<file path="src/rtl/ram_dp_pkg.sv">
// rtl/ram_dp_pkg.sv - shared types and read-latency constants for the clearable dual-port RAM (RAM_DP_OUT_REG_EN selects latency)
package ram_dp_pkg;

  // Control FSM states: normal operation or sequential array clear
  typedef enum logic {
    ST_IDLE  = 1'b0,
    ST_CLEAR = 1'b1
  } clr_state_e;

  // Read latency without and with the optional output register
  localparam int unsigned RD_LAT_DIRECT  = 1;
  localparam int unsigned RD_LAT_OUT_REG = 2;

`ifdef RAM_DP_OUT_REG_EN
  localparam int unsigned RD_LATENCY = RD_LAT_OUT_REG;
`else
  localparam int unsigned RD_LATENCY = RD_LAT_DIRECT;
`endif

endpackage

</file>
<file path="src/rtl/ram_dp_clr_ctrl.sv">
// rtl/ram_dp_clr_ctrl.sv - clear FSM and address counter that zeroes the array one word per cycle
module ram_dp_clr_ctrl
  import ram_dp_pkg::*;
#(
  parameter int DEPTH   = 64,
  parameter int ADDRESS = 6
) (
  input  logic               clock,
  input  logic               reset,
  input  logic               clr_start_i,
  output logic [ADDRESS-1:0] clr_addr_o,
  output logic               clr_we_o,
  output logic               busy_o
);

  localparam logic [ADDRESS-1:0] LAST_ADDR = ADDRESS'(DEPTH - 1);

  clr_state_e         state_q;
  logic [ADDRESS-1:0] cnt_q;
  logic               busy_q;

  // Reset lands in CLEAR at address 0 so the array is always scrubbed before use;
  // a clear request arriving while already clearing is ignored.
  always_ff @(posedge clock or negedge reset) begin
    if (!reset) begin
      state_q <= ST_CLEAR;
      cnt_q   <= '0;
      busy_q  <= 1'b1;
    end else begin
      case (state_q)
        ST_IDLE: begin
          if (clr_start_i) begin
            state_q <= ST_CLEAR;
            cnt_q   <= '0;
            busy_q  <= 1'b1;
          end
        end
        ST_CLEAR: begin
          if (cnt_q == LAST_ADDR) begin
            state_q <= ST_IDLE;
            cnt_q   <= '0;
            busy_q  <= 1'b0;
          end else begin
            cnt_q <= cnt_q + ADDRESS'(1);
          end
        end
        default: begin
          state_q <= ST_CLEAR;
          cnt_q   <= '0;
          busy_q  <= 1'b1;
        end
      endcase
    end
  end

  assign clr_addr_o = cnt_q;
  assign clr_we_o   = busy_q;
  assign busy_o     = busy_q;

endmodule

</file>
<file path="src/rtl/ram_dp_clr.sv">
// rtl/ram_dp_clr.sv - byte-enabled dual-port RAM with whole-array clear and write-first bypass; RAM_DP_OUT_REG_EN adds an output register
module ram_dp_clr
  import ram_dp_pkg::*;
#(
  parameter int WIDTH   = 32,
  parameter int DEPTH   = 64,
  parameter int ADDRESS = 6
) (
  input  logic                 clock,
  input  logic                 reset,
  input  logic                 clr_start,
  output logic                 clr_busy,
  input  logic                 wr_en,
  input  logic [ADDRESS-1:0]   wr_addr,
  input  logic [WIDTH/8-1:0]   wr_be,
  input  logic [WIDTH-1:0]     data_in,
  input  logic                 rd_en,
  input  logic [ADDRESS-1:0]   rd_addr,
  output logic [WIDTH-1:0]     data_out,
  output logic                 rd_valid,
  output logic                 req_drop
);

  localparam int NBYTES = WIDTH / 8;
  // One extra bit so DEPTH == 2**ADDRESS still compares correctly
  localparam logic [ADDRESS:0] DEPTH_W = (ADDRESS + 1)'(DEPTH);

  logic [WIDTH-1:0]   mem_q [DEPTH];

  logic [ADDRESS-1:0] clr_addr;
  logic               clr_we;
  logic               busy;

  logic               wr_in_range;
  logic               rd_in_range;
  logic               wr_fire;
  logic               rd_fire;
  logic               rd_oor;
  logic               ctl_drop_d;
  logic [WIDTH-1:0]   rd_data_d;

  logic               ctl_drop_q;
  logic               rd_valid_q1;
  logic               rd_drop_q1;
  logic [WIDTH-1:0]   rd_data_q1;

  ram_dp_clr_ctrl #(
    .DEPTH   (DEPTH),
    .ADDRESS (ADDRESS)
  ) u_ctrl (
    .clock       (clock),
    .reset       (reset),
    .clr_start_i (clr_start),
    .clr_addr_o  (clr_addr),
    .clr_we_o    (clr_we),
    .busy_o      (busy)
  );

  assign clr_busy    = busy;
  assign wr_in_range = ({1'b0, wr_addr} < DEPTH_W);
  assign rd_in_range = ({1'b0, rd_addr} < DEPTH_W);
  assign wr_fire     = wr_en & ~busy & wr_in_range;
  assign rd_fire     = rd_en & ~busy;
  assign rd_oor      = rd_fire & ~rd_in_range;

  // Drops reported one cycle later: anything requested during a clear, and out-of-range writes.
  // Out-of-range reads travel with the read pipeline instead so they line up with rd_valid.
  assign ctl_drop_d = (busy & (wr_en | rd_en)) | (wr_en & ~busy & ~wr_in_range);

  // Read word with write-first merge: bytes being written this cycle come from data_in
  always_comb begin
    rd_data_d = '0;
    if (rd_in_range) begin
      rd_data_d = mem_q[rd_addr];
      if (wr_fire && (wr_addr == rd_addr)) begin
        for (int b = 0; b < NBYTES; b++) begin
          if (wr_be[b]) begin
            rd_data_d[8*b +: 8] = data_in[8*b +: 8];
          end
        end
      end
    end
  end

  // Storage array: the clear sequence owns the write port while busy; it is the only initialisation
  always_ff @(posedge clock) begin
    if (clr_we) begin
      mem_q[clr_addr] <= '0;
    end else if (wr_fire) begin
      for (int b = 0; b < NBYTES; b++) begin
        if (wr_be[b]) begin
          mem_q[wr_addr][8*b +: 8] <= data_in[8*b +: 8];
        end
      end
    end
  end

  // First read stage and drop flags; read data only moves when a read completes
  always_ff @(posedge clock or negedge reset) begin
    if (!reset) begin
      ctl_drop_q  <= 1'b0;
      rd_valid_q1 <= 1'b0;
      rd_drop_q1  <= 1'b0;
      rd_data_q1  <= '0;
    end else begin
      ctl_drop_q  <= ctl_drop_d;
      rd_valid_q1 <= rd_fire;
      rd_drop_q1  <= rd_oor;
      if (rd_fire) begin
        rd_data_q1 <= rd_data_d;
      end
    end
  end

`ifdef RAM_DP_OUT_REG_EN
  logic               rd_valid_q2;
  logic               rd_drop_q2;
  logic [WIDTH-1:0]   rd_data_q2;

  // Output register stage: delays read data, valid and read-drop by one more cycle
  always_ff @(posedge clock or negedge reset) begin
    if (!reset) begin
      rd_valid_q2 <= 1'b0;
      rd_drop_q2  <= 1'b0;
      rd_data_q2  <= '0;
    end else begin
      rd_valid_q2 <= rd_valid_q1;
      rd_drop_q2  <= rd_drop_q1;
      if (rd_valid_q1) begin
        rd_data_q2 <= rd_data_q1;
      end
    end
  end

  assign data_out = rd_data_q2;
  assign rd_valid = rd_valid_q2;
  assign req_drop = ctl_drop_q | rd_drop_q2;
`else
  assign data_out = rd_data_q1;
  assign rd_valid = rd_valid_q1;
  assign req_drop = ctl_drop_q | rd_drop_q1;
`endif

endmodule

</file>
<file path="config.mk">
export PLATFORM = ihp-sg13g2
export DESIGN_NAME = ram_dp_clr
export DESIGN_NICKNAME = d
export VERILOG_FILES = /design/src/rtl/ram_dp_pkg.sv /design/src/rtl/ram_dp_clr_ctrl.sv /design/src/rtl/ram_dp_clr.sv
export SDC_FILE = /design/constraint.sdc
export NUM_CORES = 2
export LEC_CHECK = 0
export BUFFER_PORTS_ARGS = -buffer_cell sg13g2_buf_2
export CAP_MARGIN = 5
export CORE_AREA = 20 20 607 552
export CTS_BUF_LIST = sg13g2_buf_8
export DETAILED_ROUTE_END_ITERATION = 16
export DIE_AREA = 0 0 627 572
export HOLD_SLACK_MARGIN = 0.03
export PLACE_DENSITY = 0.84
export SKIP_CTS_REPAIR_TIMING = 1
export SYNTH_ARGS = -nofsm -noshare
export SYNTH_HDL_FRONTEND = slang
export SYNTH_SLANG_ARGS = --single-unit
</file>
<file path="constraint.sdc">
create_clock -name clock -period 2.4 [get_ports clock]
set_input_delay 0.24 -clock clock [delete_from_list [all_inputs] [get_ports clock]]
set_output_delay 0.24 -clock clock [all_outputs]
set_load 0.1 [all_outputs]
</file>
==> impl_metrics.csv <==
group,metric,value,unit
worst_setup_path,critPathKind,"flop to flop",
floorplanning,core_area,310400,µm²
clock_tree,cts_sinks,2090,
route,wl_per_cell,41.14,µm
global_routing,antenna_found_initial,9,
worst_setup_path,cp-startpoint,"u_ctrl.busy_o$_DFFE_PN1P_",
global_routing,grt_usage,0.1366,
timing,fin_setup_tns,0,ps
power,leakage,7947,nW
placement,port_buffers,87,
yosys,yosysSeqAreaShare,0.5527,
timing,slew_headroom,0.5977,
yosys,synth_top_cell_area_share,0.5527,
timing,min_period,2267,ps
timing,slew_violations,0,
timing,setup-violations-final,0,
clock_tree,clkTransAtPathRegs,40,ps
route,wl_metal4,25.16,mm
clock_tree,cts_buffers,343,
worst_setup_path,critPathLaunchType,"flop",
worst_setup_path,required,2800,ps
cells_and_area,fin_area,206000,µm²
global_routing,first_global_vias,65030,
floorplanning,row_count,140,
power,power_frac_clock,0.195,
timing,hold_violations,0,
global_routing,grt_max_degree,17,
timing,drv_fanout,1,
floorplanning,die_area,358600,µm²
timing,tightest_slew,1009,ps
yosys,synth.distinct_cells,36,
cells_and_area,fin_nets,9582,
worst_setup_path,r2r_start,"u_ctrl.busy_o$_DFFE_PN1P_",
route,dr_wl_metal3,174.0,mm
power,p_int,0.08206,W
global_routing,grt_pass1_wl,559.6,mm
yosys,ys_ff_latch,2090,
status,violations,"fanout limit",
worst_setup_path,cp.arrival,2670,ps
power,power_density,501.8,nW/µm²
route,dr_total_vias,62950,
clock_tree,h-tree-depth,6,
route,antenna_left,0,
power,p_sw,0.02128,W
power,comb_power_share,0.176,
floorplanning,io_pins,88,
timing,fin_crit_sh,0.9444,
yosys,syn-mean-instance-area,26.95,µm²
route,wl_metal2,190.9,mm
route,viasPerCell,6.592,
yosys,synth_cells,6873,
status,status,"finished with violations",
timing,clock-skew-final,23.80,ps
placement,globalplace.congestion,0.5254,
floorplanning,fp.dieH,572,µm
worst_hold_path,min_path_type,"input port to flop",
cells_and_area,area_delta_synth_final,11.17,%
global_routing,grt-ovfl-total,0,
route,drc,0,
power,p_seq_frac,0.629,
floorplanning,die_w,627,µm
clock_tree,cts_tree,"built",
worst_setup_path,crit_fanout,8,
route,first_iter_violations,4359,
yosys,yosys_warnings,1,
power,swShare,0.2059,
route,drtPass1Iterations,5,
worst_setup_path,crit_path_end_kind,"flop",
job,max_cap_violations,0,
cells_and_area,layout-drive-gt1-share,0.09542,
placement,hpwl,294.8,mm
route,drt_wl_total,392.9,mm
timing,rsz0062_at_grt,"false",
clock_tree,clock_path_buffers,4,
yosys,synth_top_cell_by_area,"dfrbpq_1",
worst_hold_path,hold_path_startpoint,"data_in[18]",
floorplanning,nWellTaps,0,
floorplanning,start_util,0.5968,
yosys,synth_area,185300,µm²
power,vdd_drop_max,0.01270,V
timing,max_freq,0.4412,GHz
clock_tree,root_buffer,"buf_8",
placement,dpl_cell_area,196800,µm²
yosys,ys_top_cells_by_area,"dfrbpq_1, mux2_1, mux4_1",
clock_tree,clk_latency,530,ps
-- synth_stat cells, drive strengths merged --
cell    count
or4         2
mux2     2152
nand3b      6
and3        3
nor2b      30
o21ai     156
xor2        9
or2        31
buf       868
a21oi      87
nand2b    115
dfrbpq   2090
a21o       21
nand3      52
and2       59
inv        13
nor2      192
nor4       15
a22oi      71
tiehi       1
nand2     238
nor3       98
nand4      16
mux4      511
a221oi     36
xnor2       1
-- cell type report --
type	count	area [µm²]
inverters	13	70.76
flip-flops and latches	2090	102400
diodes	3	16.33
multi-input cells	3901	69930
clock inverters	2	18.14
clock buffers	361	8515
tie cells	2048	14860
fillers	13040	104500
repair buffers	1132	10150
-- sequential cells by signal (all words and copies together), names as in the netlist --
| signal | flops |
|---|---|
| u_ctrl.busy_o | 1 |
| u_ctrl.clr_addr_o | 6 |
| u_ctrl.state_q | 1 |
| rd_valid | 1 |
| mem_q | 2048 |
| data_out | 32 |
| ctl_drop_q | 1 |
-- cells in the final DEF (no fill, tap or decap), types with 30 or more instances in the layout --
cell           count
mux2_1          2152
dfrbpq_1        2090
tiehi           2048
buf_1            651
mux4_1           511
buf_8            404
buf_2            374
nand2_1          192
nor2_1           164
o21ai_1          156
nand2b_1         115
nor3_1            94
a21oi_1           74
a22oi_1           71
nand3_1           52
and2_1            52
nand2_2           46
a221oi_1          36
dlygate4sd3_1     34
nor2b_1           30
or2_1             30
-- worst paths after layout --
kind / end / slack (ps) / cells past startpoint
max: mem_q[45][23]$_DFFE_PP_ / 130 / 12
min: data_out[18]$_DFFE_PN0P_ / 150 / 4
max in group asynchronous: data_out[14]$_DFFE_PN0P_ / 1390 / 4
min reg2reg: data_out[23]$_DFFE_PN0P_ / 310 / 2
min in group asynchronous: data_out[29]$_DFFE_PN0P_ / 440 / 2
max reg2reg: mem_q[45][23]$_DFFE_PP_ / 130 / 12
-- stage by stage --
stage	util	total power, W	setup WS [ps]	cells	hold slack (ps)
2_1_floorplan	-	0.07871	891.5	8920	296.7
3_3_place_gp	0.6340	0.08215	-264.0	9148	284.1
3_5_place_dp	0.6340	0.08314	-256.1	9150	296.5
4_1_cts	0.6615	0.1028	-106.1	9513	-160.0
5_1_grt	0.6635	0.1060	18.40	9549	69.61
6_report	0.6635	0.1033	133.5	9550	153.1
-- metal layers --
metal,track usage,up-vias,part of all wire
Metal5,0.002581,-,0.0073
Metal4,0.01539,141,0.064
Metal3,0.2205,2291,0.44
Metal2,0.3178,30130,0.49
Metal1,-,30390,-
-- power groups by stage --
stage	combinational, W	clock [W]	sequential, W
5_1_grt	0.0192	0.0212	0.0656
4_1_cts	0.0179	0.0200	0.0649
6_report	0.0182	0.0202	0.0650
3_3_place_gp	0.0172	0	0.0649
2_1_floorplan	0.0140	0	0.0647
3_5_place_dp	0.0177	0	0.0654
-- critical path, cell delays in order, from the launching register on --
cell      delay [ps]
dfrbpq_1         210
nand2_2          100
nor2_2           110
buf_2            140
buf_1            130
buf_2            140
buf_1            140
buf_1            190
buf_1            220
and2_1           220
buf_1            200
buf_1            200
mux2_1           140
-- cells by family after synthesis --
kind of cell    Yosys count  share of synthesized area
compound gates          371                    0.02070
other cells               1                 0.00003918
xor+xnor                 10                  0.0007835
mux                    2663                     0.3159
simple gates            857                    0.03992
buf+inv                 881                    0.06999
flops                  2090                     0.5527
Power figures use the tool's default switching activity.
